$ cat config.mk
export PLATFORM = ihp-sg13g2
export DESIGN_NAME = mem_bus_arbiter
export DESIGN_NICKNAME = d
export VERILOG_FILES = /design/src/rtl/mem_bus_arbiter.sv
export SDC_FILE = /design/constraint.sdc
export NUM_CORES = 1
export LEC_CHECK = 0
export BUFFER_PORTS_ARGS = -buffer_cell sg13g2_buf_2
export CAP_MARGIN = 20
export CORE_MARGIN = 22
export CORE_UTILIZATION = 36
export CTS_CLUSTER_SIZE = 8
export DETAILED_ROUTE_END_ITERATION = 10
export PLACE_DENSITY_LB_ADDON = 0.05
export SLEW_MARGIN = 5
export SYNTH_ARGS = -nofsm -noshare
export SYNTH_HDL_FRONTEND = slang
export SYNTH_SLANG_ARGS = --single-unit
$ cat constraint.sdc
create_clock -name clk -period 1.04 [get_ports clk]
set_input_delay 0 -clock clk [delete_from_list [all_inputs] [get_ports clk]]
set_output_delay 0 -clock clk [all_outputs]
set_load 0.1 [all_outputs]
$ cat src/rtl/mem_bus_arbiter.sv
// mem_bus_arbiter
// Two-master round-robin front-end for a single-port synchronous memory
// with a registered read port. A request is sampled in IDLE, the winning
// master's operation is latched, the memory is driven for exactly one ACCESS
// cycle, read data is captured one cycle later, and a one-cycle done pulse
// is returned to the owner.
//
// Ports:
//   clk, reset            rising-edge clock, synchronous active-high reset
//   req0/wr0/addr0/wdata0 master 0 request, op (1 = write), address, data
//   req1/wr1/addr1/wdata1 master 1 request, op, address, data
//   gnt0/gnt1             owner of the bus while a transaction is in flight
//   done0/done1           one-cycle completion pulse to the owner
//   rdata                 last read data, valid with the done of a read
//   busy                  transaction in progress
//   m_cen/m_wen/m_addr/m_din  memory port, driven only during ACCESS
//   m_dout                registered memory read data
module mem_bus_arbiter #(
  parameter int AW = 5,
  parameter int DW = 32
) (
  input  logic          clk,
  input  logic          reset,
  input  logic          req0,
  input  logic          wr0,
  input  logic [AW-1:0] addr0,
  input  logic [DW-1:0] wdata0,
  input  logic          req1,
  input  logic          wr1,
  input  logic [AW-1:0] addr1,
  input  logic [DW-1:0] wdata1,
  output logic          gnt0,
  output logic          gnt1,
  output logic          done0,
  output logic          done1,
  output logic [DW-1:0] rdata,
  output logic          busy,
  output logic          m_cen,
  output logic          m_wen,
  output logic [AW-1:0] m_addr,
  output logic [DW-1:0] m_din,
  input  logic [DW-1:0] m_dout
);

  localparam logic [1:0] IDLE      = 2'd0;
  localparam logic [1:0] ACCESS    = 2'd1;
  localparam logic [1:0] READ_WAIT = 2'd2;
  localparam logic [1:0] RESP      = 2'd3;

  logic [1:0]    state;
  logic          owner;
  logic          last_owner;
  logic          lat_wr;
  logic [AW-1:0] lat_addr;
  logic [DW-1:0] lat_wdata;
  logic          winner;

  // Round-robin pick: a lone requester always wins; on a tie the master
  // that did not win last time gets the bus.
  always_comb begin
    winner = req1;
    if (req0 && req1) begin
      winner = ~last_owner;
    end
  end

  // Transaction sequencer. The request is latched once in IDLE so later
  // input changes cannot disturb the transaction in flight. rdata only
  // moves at the end of READ_WAIT, when the memory's registered dout holds
  // the word addressed during ACCESS.
  always_ff @(posedge clk) begin
    if (reset) begin
      state      <= IDLE;
      owner      <= 1'b0;
      last_owner <= 1'b1;
      lat_wr     <= 1'b0;
      lat_addr   <= '0;
      lat_wdata  <= '0;
      rdata      <= '0;
    end else begin
      case (state)
        IDLE: begin
          if (req0 || req1) begin
            owner      <= winner;
            last_owner <= winner;
            lat_wr     <= winner ? wr1 : wr0;
            lat_addr   <= winner ? addr1 : addr0;
            lat_wdata  <= winner ? wdata1 : wdata0;
            state      <= ACCESS;
          end
        end
        ACCESS: begin
          state <= lat_wr ? RESP : READ_WAIT;
        end
        READ_WAIT: begin
          rdata <= m_dout;
          state <= RESP;
        end
        default: begin
          state <= IDLE;
        end
      endcase
    end
  end

  // All outputs decode from registered state and latched fields only, so
  // nothing on the request side reaches an output combinationally.
  assign busy   = (state != IDLE);
  assign gnt0   = busy && !owner;
  assign gnt1   = busy && owner;
  assign done0  = (state == RESP) && !owner;
  assign done1  = (state == RESP) && owner;
  assign m_cen  = (state == ACCESS);
  assign m_wen  = m_cen && lat_wr;
  assign m_addr = m_cen ? lat_addr : '0;
  assign m_din  = m_wen ? lat_wdata : '0;

endmodule

$ cat ihp-sg13g2_excerpts/config.mk
# Some lines of ihp-sg13g2/config.mk
# A value set with ?= is a default, which the design's own settings replace.
export DONT_USE_CELLS += \
sg13g2_lgcp_1 \
sg13g2_sighold \
sg13g2_slgcp_1 \
sg13g2_dfrbp_2
export CORE_MARGIN ?= 17.5
export PLACE_DENSITY ?= 0.65
export MIN_ROUTING_LAYER    ?= Metal2
export MAX_ROUTING_LAYER    ?= Metal5
$ cat ihp-sg13g2_excerpts/tech.lef
# Some lines of ihp-sg13g2/lef/sg13g2_tech.lef
LAYER Metal1
  TYPE ROUTING ;
  DIRECTION HORIZONTAL ;
  PITCH 0.42 ;
  WIDTH 0.16 ;
END Metal1
LAYER Metal2
  TYPE ROUTING ;
  DIRECTION VERTICAL ;
  PITCH 0.48 ;
  WIDTH 0.20 ;
END Metal2
LAYER Metal3
  TYPE ROUTING ;
  DIRECTION HORIZONTAL ;
  PITCH 0.42 ;
  WIDTH 0.20 ;
END Metal3
LAYER Metal4
  TYPE ROUTING ;
  DIRECTION VERTICAL ;
  PITCH 0.48 ;
  WIDTH 0.20 ;
END Metal4
LAYER Metal5
  TYPE ROUTING ;
  DIRECTION HORIZONTAL ;
  PITCH 0.42 ;
  WIDTH 0.20 ;
END Metal5
# Some lines of ihp-sg13g2/lef/sg13g2_stdcell.lef
SITE CoreSite
  CLASS CORE ;
  SIZE 0.48 BY 3.78 ;
END CoreSite
$ cat ihp-sg13g2_excerpts/setRC.tcl
# Some lines of ihp-sg13g2/setRC.tcl
# Resistance in kohm and capacitance in pF, per um of wire. Final timing uses extracted values instead.
set_layer_rc -layer Metal2 -resistance 2.53519E-03 -capacitance 1.69121E-04
set_layer_rc -layer Metal3 -resistance 1.54329E-03 -capacitance 1.82832E-04
set_layer_rc -layer Metal4 -resistance 6.31424E-04 -capacitance 1.66454E-04
set_layer_rc -layer Metal5 -resistance 6.84051E-04 -capacitance 8.57431E-05
set_wire_rc -signal -resistance 2.07259E-03 -capacitance 1.73072E-04
set_wire_rc -clock -resistance 2.48603E-03 -capacitance 1.44812E-04
$ cat ihp-sg13g2_excerpts/cells.lib
/* An excerpt, not the whole library; the values are those that the flow read. It holds, for a
   selection of cell families, the type with the most instances after synthesis of the first run.
   Some cells of the worst setup path after synthesis of the first run are included. Some of that
   path's arcs have their delay table, in full. Further tables are examples, with their first few
   index points only. Other cells, attributes and tables are omitted. */
/* ihp-sg13g2/lib/sg13g2_stdcell_typ_1p20V_25C.lib */
library (sg13g2_stdcell_typ_1p20V_25C) {
  delay_model : table_lookup;
  capacitive_load_unit (1,pf);
  leakage_power_unit : "1pW";
  time_unit : "1ns";
  voltage_unit : "1V";
  nom_temperature : 25;
  nom_voltage : 1.2;
  operating_conditions (sg13g2_stdcell_typ_1p20V_25C) {
    process : 1;
    temperature : 25;
    voltage : 1.2;
  }
  power_lut_template (POWER_7x7ds1) {
    variable_1 : input_transition_time;
    variable_2 : total_output_net_capacitance;
  }
  lu_table_template (TIMING_DELAY_7x7ds1) {
    variable_1 : input_net_transition;
    variable_2 : total_output_net_capacitance;
  }
  power_lut_template (passive_POWER_7x1ds1) {
    variable_1 : input_transition_time;
  }
  cell (sg13g2_a221oi_1) {
    area : 14.5152;
    cell_leakage_power : 157.856;
    pin (Y) {
      direction : "output";
      function : "!((A1*A2)+(B1*B2)+C1)";
      max_capacitance : 0.3;
      internal_power () {
        related_pin : "C1";
        rise_power (POWER_7x7ds1) {
          index_1 ("0.0186, 0.0966, 0.174");
          index_2 ("0.001, 0.0234");
          values ( \
            "0.00379407, 0.00411218", \
            "0.0036482, 0.00386888", \
            "0.00378523, 0.00387392" \
          );
        }
      }
    }
    pin (A1) {
      direction : "input";
      capacitance : 0.00296655;
    }
    pin (A2) {
      direction : "input";
      capacitance : 0.00300247;
    }
    pin (B1) {
      direction : "input";
      capacitance : 0.00292453;
    }
    pin (B2) {
      direction : "input";
      capacitance : 0.00302059;
    }
    pin (C1) {
      direction : "input";
      capacitance : 0.0028559;
    }
  }
  cell (sg13g2_dfrbpq_1) {
    area : 48.9888;
    cell_leakage_power : 510.516;
    pin (Q) {
      direction : "output";
      function : "IQ";
      max_capacitance : 0.3;
      timing () {
        related_pin : "CLK";
        timing_sense : non_unate;
        timing_type : rising_edge;
        cell_rise (TIMING_DELAY_7x7ds1) {
          index_1 ("0.0186, 0.0966, 0.174, 0.3294, 0.6408, 1.263, 2.5074");
          index_2 ("0.001, 0.0234, 0.039, 0.0648, 0.108, 0.18, 0.3");
          values ( \
            "0.156312, 0.221556, 0.264872, 0.336742, 0.456284, 0.655461, 0.98727", \
            "0.193883, 0.259702, 0.303134, 0.374646, 0.494267, 0.693571, 1.02603", \
            "0.219552, 0.28525, 0.328671, 0.400172, 0.519756, 0.718981, 1.05283", \
            "0.258003, 0.323679, 0.367198, 0.438686, 0.558207, 0.75734, 1.0894", \
            "0.313349, 0.378983, 0.422406, 0.494019, 0.613563, 0.812697, 1.14462", \
            "0.389671, 0.455303, 0.498808, 0.570266, 0.689911, 0.889149, 1.22102", \
            "0.492522, 0.55849, 0.601935, 0.673454, 0.793027, 0.992345, 1.32417" \
          );
        }
      }
    }
    pin (CLK) {
      direction : "input";
      capacitance : 0.00276968;
      internal_power () {
        rise_power (passive_POWER_7x1ds1) {
          index_1 ("0.0186, 0.0966");
          values ( \
            "0.0110468, 0.0106605" \
          );
        }
      }
    }
    pin (D) {
      direction : "input";
      capacitance : 0.00141962;
    }
    pin (RESET_B) {
      direction : "input";
      capacitance : 0.00508666;
    }
    ff (IQ,IQN) {
      clear : "RESET_B'";
      clocked_on : "CLK";
      next_state : "D";
    }
  }
  cell (sg13g2_nand2_1) {
    area : 7.2576;
    cell_leakage_power : 81.2456;
    pin (Y) {
      direction : "output";
      function : "!(A*B)";
      max_capacitance : 0.3;
      timing () {
        related_pin : "B";
        timing_sense : negative_unate;
        timing_type : combinational;
        cell_fall (TIMING_DELAY_7x7ds1) {
          index_1 ("0.0186, 0.0966, 0.174, 0.3294, 0.6408, 1.263, 2.5074");
          index_2 ("0.001, 0.0234, 0.039, 0.0648, 0.108, 0.18, 0.3");
          values ( \
            "0.0350609, 0.128175, 0.191859, 0.297118, 0.473446, 0.766725, 1.25585", \
            "0.0596944, 0.16506, 0.229528, 0.335047, 0.5114, 0.805367, 1.2942", \
            "0.0739712, 0.196359, 0.264002, 0.370969, 0.547623, 0.84148, 1.33094", \
            "0.0923331, 0.247586, 0.323694, 0.43819, 0.618674, 0.913244, 1.40263", \
            "0.116725, 0.327295, 0.421046, 0.55329, 0.750662, 1.05624, 1.54838", \
            "0.151386, 0.445147, 0.56843, 0.735453, 0.970356, 1.31214, 1.83084", \
            "0.202186, 0.606791, 0.781096, 1.00635, 1.30755, 1.72415, 2.31785" \
          );
        }
      }
    }
    pin (A) {
      direction : "input";
      capacitance : 0.00288593;
    }
    pin (B) {
      direction : "input";
      capacitance : 0.00297812;
    }
  }
  cell (sg13g2_nor2b_1) {
    area : 9.072;
    pin (Y) {
      direction : "output";
      function : "!(A+!B_N)";
      max_capacitance : 0.3;
      timing () {
        related_pin : "B_N";
        timing_sense : positive_unate;
        timing_type : combinational;
        cell_rise (TIMING_DELAY_7x7ds1) {
          index_1 ("0.0186, 0.0966, 0.174, 0.3294, 0.6408, 1.263, 2.5074");
          index_2 ("0.001, 0.0234, 0.039, 0.0648, 0.108, 0.18, 0.3");
          values ( \
            "0.0718906, 0.203199, 0.292994, 0.441362, 0.689935, 1.10338, 1.79305", \
            "0.105429, 0.236985, 0.327056, 0.475574, 0.724119, 1.13847, 1.82787", \
            "0.126989, 0.258726, 0.348764, 0.49739, 0.746092, 1.15988, 1.85035", \
            "0.15766, 0.290193, 0.380441, 0.529099, 0.777586, 1.19165, 1.88131", \
            "0.199678, 0.335331, 0.425212, 0.574097, 0.822785, 1.23694, 1.92687", \
            "0.257633, 0.399417, 0.489182, 0.638048, 0.887326, 1.3009, 1.99071", \
            "0.33249, 0.488753, 0.578974, 0.728364, 0.977157, 1.39116, 2.08124" \
          );
        }
      }
    }
    pin (A) {
      direction : "input";
      capacitance : 0.00292348;
    }
    pin (B_N) {
      direction : "input";
      capacitance : 0.00226593;
    }
  }
}
Cells and area after synthesis of the first run, for the excerpt's cell types
Instances and area: a221oi_1 (number 76, area 1103.2 um^2); dfrbpq_1 (number 74, area 3625.2 um^2); nand2_1 (number 68, area 493.5 um^2); nor2b_1 (number 3, area 27.2 um^2); other types (18) (number 262, area 2226.3 um^2); all cells (number 483, area 7475.3 um^2).

Worst setup path after synthesis of the first run, arc by arc
No wires, ideal clock.

Path kind: reg2out. Clock arrival at the launching flip-flop: 0.0000 ns.

Arcs: dfrbpq_1 (pins CLK -> Q, edge in and out rise -> rise, input slew 0.0000 ns, fanout 1, load 0.0087 pF, arc delay 0.1698 ns, arrival at the output 0.1698 ns); buf_8 (pins A -> X, edge in and out rise -> rise, input slew 0.0467 ns, fanout 7, load 0.0214 pF, arc delay 0.0776 ns, arrival at the output 0.2473 ns); nor2b_1 (pins B_N -> Y, edge in and out rise -> rise, input slew 0.0255 ns, fanout 3, load 0.1060 pF, arc delay 0.6815 ns, arrival at the output 0.9289 ns); nand2_1 (pins B -> Y, edge in and out rise -> fall, input slew 0.8715 ns, fanout 1, load 0.0026 pF, arc delay 0.1466 ns, arrival at the output 1.0754 ns); buf_2 (pins A -> X, edge in and out fall -> fall, input slew 0.1188 ns, fanout 7, load 0.0193 pF, arc delay 0.1295 ns, arrival at the output 1.2049 ns); buf_2 (pins A -> X, edge in and out fall -> fall, input slew 0.0450 ns, fanout 10, load 0.0284 pF, arc delay 0.1105 ns, arrival at the output 1.3154 ns); nor2_1 (pins B -> Y, edge in and out fall -> rise, input slew 0.0560 ns, fanout 1, load 0.1000 pF, arc delay 0.6259 ns, arrival at the output 1.9412 ns).

Data arrival time: 1.9412 ns. Data required time: 1.0400 ns. Setup slack: -0.9012 ns.

==> run_results.csv, run 1 <==
group,metric,value,unit
cells_and_area,nNetsFinal,996,
setup_path,cp-end-kind,"output port",
route,via_per_inst,5.24,
place,gp_congestion,0.568,
run,max_cap_violations,0,
global_route,grt_pass1_wl,35300,um
hold_path,hold_start,"req0",
setup_path,start_kind,"register",
floorplan,die_w,188,um
sta,period_needed,1.10,ns
sta,grt_setup_unrepaired,"true",
cells_and_area,syn2layout_area_growth,83.4,%
global_route,antenna_found_initial,0,
sta,relSlewSlack,0.899,
synth,seq_area_frac_synth,0.485,
sta,fin_skew,0.00530,ns
setup_path,r2r-end,"rdata[13]",
synth,syn_avg_cell_area,15.5,um^2
route,wl_metal3,9680,um
synth,synth_area,7480,um^2
route,routedWlPerCell,25.9,um
clocking,clockBufferDepth,2,
power_and_ir_drop,ir_drop,23.4,mV
outcome,status,"finished with violations",
sta,post-route-period-util,1.06,
floorplan,num_tap_cells,0,
power_and_ir_drop,power_density,696,nW/um^2
sta,hold_slack,0.0391,ns
hold_path,holdPathStages,4,
synth,synth_top_cells_by_area,"dfrbpq_1 (48%), a221oi_1 (15%), nand2_1 (6.6%), and2_1 (4.9%), o21ai_1 (4.9%)",
clocking,clk_pin_slew,0.03,ns
place,place_area,11300,um^2
power_and_ir_drop,p_leak,552,nW
sta,worst_slew_pin_slew,0.253,ns
synth,synth_most_common_cell,"a221oi_1",
route,metal4WireLength,520,um
global_route,grt_max_degree,17,
global_route,track_usage,0.0873,
sta,final_hold_viol_count,0,
clocking,htree_num_levels,4,
floorplan,rows,37,
cells_and_area,design_area,13700,um^2
floorplan,core,20100,um^2
hold_path,min_to,"owner",
clocking,clk_latency,0.29,ns
setup_path,r2r_setup_slack,-0.05,ns
global_route,overflow,0,
clocking,cts_root_buf,"buf_8",
synth,synthTopCellsByCount,"a221oi_1 (76), dfrbpq_1 (74), nand2_1 (68)",
floorplan,die_y,188,um
clocking,cts.sink_count,74,
route,vias,4652,
setup_path,r2r_start,"state[0]",
sta,fmax,910,MHz
cells_and_area,fillers,967,
place,hpwl,18100,um
sta,setup_viol,54,
route,wl_metal2,12800,um
hold_path,hold_class,"primary input to register",
synth,synth.distinct_cells,22,
place,pre_cts_ws,-0.000380,ns
sta,drv_slew,0,
synth,yosys.area.top_type,"dfrbpq_1",
floorplan,start_util,0.371,
floorplan,io_pins,188,
place,io_buffers,187,
setup_path,path_class,"register to output port",
route,drtAntennaViolNets,0,
synth,ys_ff_latch,74,
clocking,cts_tree,"built",
setup_path,ff2ff_path_depth,6,
outcome,failed_checks,"fanout limit, setup timing",
route,wirelength,23000,um
global_route,grt_pass1_vias,5004,
sta,setup_ws,-0.0588,ns
sta,drv_fanout,1,
floorplan,dieArea,35400,um^2
cells_and_area,n_antenna_cell,0,
synth,syn_inst,483,
setup_path,cp_data_required_time,1.04,ns
route,drt-pass1-iter-count,4,
route,dr.first_iter.drc_count,218,
setup_path,worst-endpoint-arrival,1.10,ns
route,drc,0,
synth,netlist.area_leader.share,0.485,
synth,yosys_warnings,1,
clocking,cts_buffers,17,
synth,synthFlopType,"dfrbpq_1",
setup_path,path_max_fanout,6,
cells_and_area,drive_above_1_share,0.343,
timing repair:
item | 4_1_cts | 5_1_grt
pin swaps | 14 | 40
hold buffers | 71 | 0
setup buffers | 9 | 4
gates cloned | 0 | 0
hold endpoints to repair | 70 | 0
resized for setup | 36 | 28
setup endpoints to repair | 42 | 108
routing by layer:
metal   share of wire  vias to the layer above  track usage
Metal3           0.42                       95        0.131
Metal2           0.56                     2081        0.230
Metal1              -                     2476            -
Metal5              0                        -            0
Metal4          0.023                        0            0
worst max path at each step:
| stage | start | end | slack [ns] |
|---|---|---|---|
| 2_1_floorplan | state[0] | m_addr[0] | -0.26 |
| 3_5_place_dp | state[1] | lat_wdata[22] | -0.0004 |
| 4_1_cts | state[0] | m_din[20] | -0.11 |
| 5_1_grt | state[0] | m_din[21] | -0.13 |
| 6_report | state[0] | m_din[14] | -0.06 |
| 3_3_place_gp | state[1] | lat_wdata[19] | 0.06 |
registers in the layout (all words and copies together) (netlist names):
signal	cells
lat_addr	5
rdata	32
last_owner	1
owner	1
lat_wdata	32
state	2
lat_wr	1
metrics by stage:
stage / setup TNS, ns / std cells / total power, mW / utilization
global route: -7.41 / 888 / 9.86 / 0.681
CTS: -3.21 / 884 / 9.49 / 0.670
global placement: 0 / 781 / 5.88 / 0.559
floorplan: -9.53 / 556 / 5.36 / -
detailed placement: -0.000380 / 781 / 5.92 / 0.559
finish: -1.66 / 888 / 9.55 / 0.681
worst max-delay path, cell delays in order, from the launching register on:
cell	delay (ns)
dfrbpq_2	0.18
nor2b_2	0.11
nand2_2	0.09
buf_8	0.11
buf_2	0.09
nor2_2	0.10
buf_16	0.11
area by class of cell:
cell class,instances,area [um^2],share of cell area
repair buffers,364,5330,0.389
flip-flops and latches,74,3630,0.265
inverters,43,241,0.0176
multi-input cells,310,3190,0.233
clock inverters,6,32.7,0.00238
tie cells,74,537,0.0392
clock buffers,17,749,0.0547
where the power goes:
part	internal [mW]	switching (mW)	total (mW)
sequential	4.19	0.0580	4.25
combinational	0.863	1.12	1.99
clock	2.31	1.00	3.32
kinds of logic after synthesis:
logic type | share of synthesized area
compound gates | 0.240
buf+inv | 0.107
flops | 0.485
other cells | 0.000971
simple gates | 0.167
layout by cell type, fill, tap and decap left out:
| cell | count |
|---|---|
| buf_2 | 169 |
| a221oi_1 | 76 |
| tiehi | 74 |
| dfrbpq_1 | 72 |
| dlygate4sd3_1 | 71 |
| nand2_1 | 66 |
| buf_1 | 55 |
| buf_16 | 47 |
| inv_1 | 45 |
| o21ai_1 | 40 |
| nor2_2 | 39 |
| and2_1 | 39 |
| a21oi_1 | 36 |
| buf_8 | 32 |
| buf_4 | 7 |
| inv_2 | 4 |
| nand2_2 | 2 |
| nor2_1 | 2 |
| nor2b_1 | 2 |
| dfrbpq_2 | 2 |
| nor2b_2 | 1 |
| and2_2 | 1 |
| and3_1 | 1 |
| nand2b_1 | 1 |
| nor3_1 | 1 |
| or2_1 | 1 |
| nand2b_2 | 1 |
| nand3_1 | 1 |
Note: power is estimated with default switching activity, not from simulation.
==> run 2: changes to the inputs <==
CORE_UTILIZATION = 50   (was 36)
==> run 2 against run 1 <==
The run still ends with fanout limit, setup timing unresolved; total power fell by 15%; die area shrank 22%; clock skew hardly changed; combinational power hardly changed; utilization is 22 points higher; clock-buffer cell count is the same; first-iteration DRC count rose by 79%; critical path depth did not move; worst setup slack worse by 0.068 ns; critical endpoint is now m_din[8].
==> run_results.csv, run 2 (same netlist as run 1, synthesis figures left out) <==
group,metric,value,unit
outcome,status,"finished with violations",
outcome,failed_checks,"fanout limit, setup timing",
sta,fin_skew,0.00513,ns
floorplan,dieArea,27600,um^2
sta,fmax,857,MHz
floorplan,die_w,166,um
route,dr.first_iter.drc_count,391,
setup_path,path_max_fanout,7,
setup_path,start_kind,"register",
run,max_cap_violations,0,
power_and_ir_drop,p_sw,1.99,mW
sta,hold_slack,0.0126,ns
power_and_ir_drop,power.internal,6.18,mW
cells_and_area,largestRegisters,"lat_wdata: 32 flops, rdata: 32 flops, lat_addr: 5 flops",
sta,period_needed,1.17,ns
setup_path,cp-end-kind,"output port",
clocking,cts.sink_count,74,
global_route,grt_pass1_wl,37000,um
clocking,cts_buffers,17,
route,wirelength,24600,um
sta,drv_fanout,1,
floorplan,die_y,166,um
sta,relSlewSlack,0.906,
route,routedWlPerCell,27.7,um
sta,setup_viol,41,
route,vias,5107,
sta,grt_setup_unrepaired,"true",
place,io_buffers,187,
route,drtAntennaViolNets,0,
power_and_ir_drop,ir_drop,17.1,mV
cells_and_area,layout_commonest_cell,"buf_2",
cells_and_area,mostFrequentLayoutCells,"buf_2 (166), dlygate4sd3_1 (85), a221oi_1 (76)",
route,via_per_inst,5.74,
cells_and_area,final_core_util,0.901,
floorplan,rows,32,
global_route,grt_max_degree,17,
place,place_area,11000,um^2
global_route,antenna_found_initial,0,
cells_and_area,syn2layout_area_growth,77.7,%
route,drt-pass1-iter-count,4,
route,drc,0,
power_and_ir_drop,p_seq_frac,0.520,
floorplan,core,14700,um^2
floorplan,start_util,0.507,
global_route,track_usage,0.118,
sta,setup_ws,-0.127,ns
setup_path,path_class,"register to output port",
cells_and_area,design_area,13300,um^2
sta,drv_slew,0,
cells_and_area,drive_above_1_share,0.336,
clocking,htree_num_levels,4,
cells_and_area,nNetsFinal,997,
cells_and_area,n_antenna_cell,0,
power_and_ir_drop,total_power,8.16,mW
setup_path,worst-endpoint-arrival,1.17,ns
hold_path,hold_class,"primary input to register",
clocking,clk_pin_slew,0.03,ns
floorplan,io_pins,188,
power_and_ir_drop,swShare,0.243,
place,hpwl,16900,um
clocking,clockBufferDepth,2,
power_and_ir_drop,power_frac_comb,0.241,
floorplan,num_tap_cells,0,
clocking,cts_root_buf,"buf_4",
power_and_ir_drop,p_leak,255,nW
clocking,cts_tree,"built",
clocking,clk_latency,0.33,ns
power_and_ir_drop,power_frac_clock,0.239,
sta,post-route-period-util,1.12,
place,gp_congestion,0.569,
sta,final_hold_viol_count,0,
sta,worst_slew_pin_slew,0.235,ns
global_route,grt_pass1_vias,5014,
setup_path,cp_data_required_time,1.04,ns
power_and_ir_drop,power_density,615,nW/um^2
global_route,overflow,0,
-- run 2: repair_timing --
item / in CTS / in global routing
endpoints found under the setup margin: 57 / 106
pin swaps: 9 / 22
setup buffers: 14 / 5
hold buffers: 84 / 1
endpoints found under the hold margin: 73 / 1
resized for setup: 32 / 21
-- run 2: cell type report --
cell class,count,area (um^2)
Tie cell,74,537
Timing Repair Buffer,365,5260
Multi-Input combinational cell,310,3190
Fill cell,437,1460
Inverter,43,243
Sequential cell,74,3630
Clock inverter,6,32.7
Clock buffer,17,392
-- run 2: final timing paths --
| check | startpoint | endpoint | slack (ns) | cells after the start |
|---|---|---|---|---|
| setup / recovery | state[0] | m_din[8] | -0.13 | 6 |
| hold / removal | wdata1[12] | lat_wdata[12] | 0.01 | 4 |
| setup reg to reg | state[1] | lat_wdata[9] | -0.04 | 7 |
| hold reg to reg | rdata[19] | rdata[19] | 0.30 | 2 |
-- run 2: metal layers --
layer   track usage  routed length (um)  vias up
Metal4     0.000811                1220        2
Metal5            0                   2        -
Metal1            -                   -     2479
Metal3        0.159                9370      236
Metal2        0.333               14000     2390
-- run 2: critical path, cell delays in order, from the launching register on --
cell and delay, ns:
dfrbpq_2 0.18, nor2b_2 0.13, nand2_2 0.10, buf_4 0.11, buf_8 0.09, nor2_2 0.10, buf_16 0.12
-- run 2: stage by stage --
| stage | setup WS, ns | TNS, ns | instances |
|---|---|---|---|
| detailed placement | -0.0207 | -0.0395 | 765 |
| global placement | 0.0534 | 0 | 765 |
| floorplan | -0.265 | -9.53 | 556 |
| global route | -0.202 | -8.07 | 889 |
| finish | -0.127 | -3.69 | 889 |
| CTS | -0.149 | -4.32 | 886 |
-- run 2: power groups by stage --
stage               clock (mW)  combinational (mW)  sequential [mW]
global route              2.09                2.08             4.26
CTS                       1.96                1.87             4.24
finish                    1.95                1.96             4.25
floorplan                    0               0.881             4.48
global placement             0                1.53             4.27
detailed placement           0                1.58             4.28
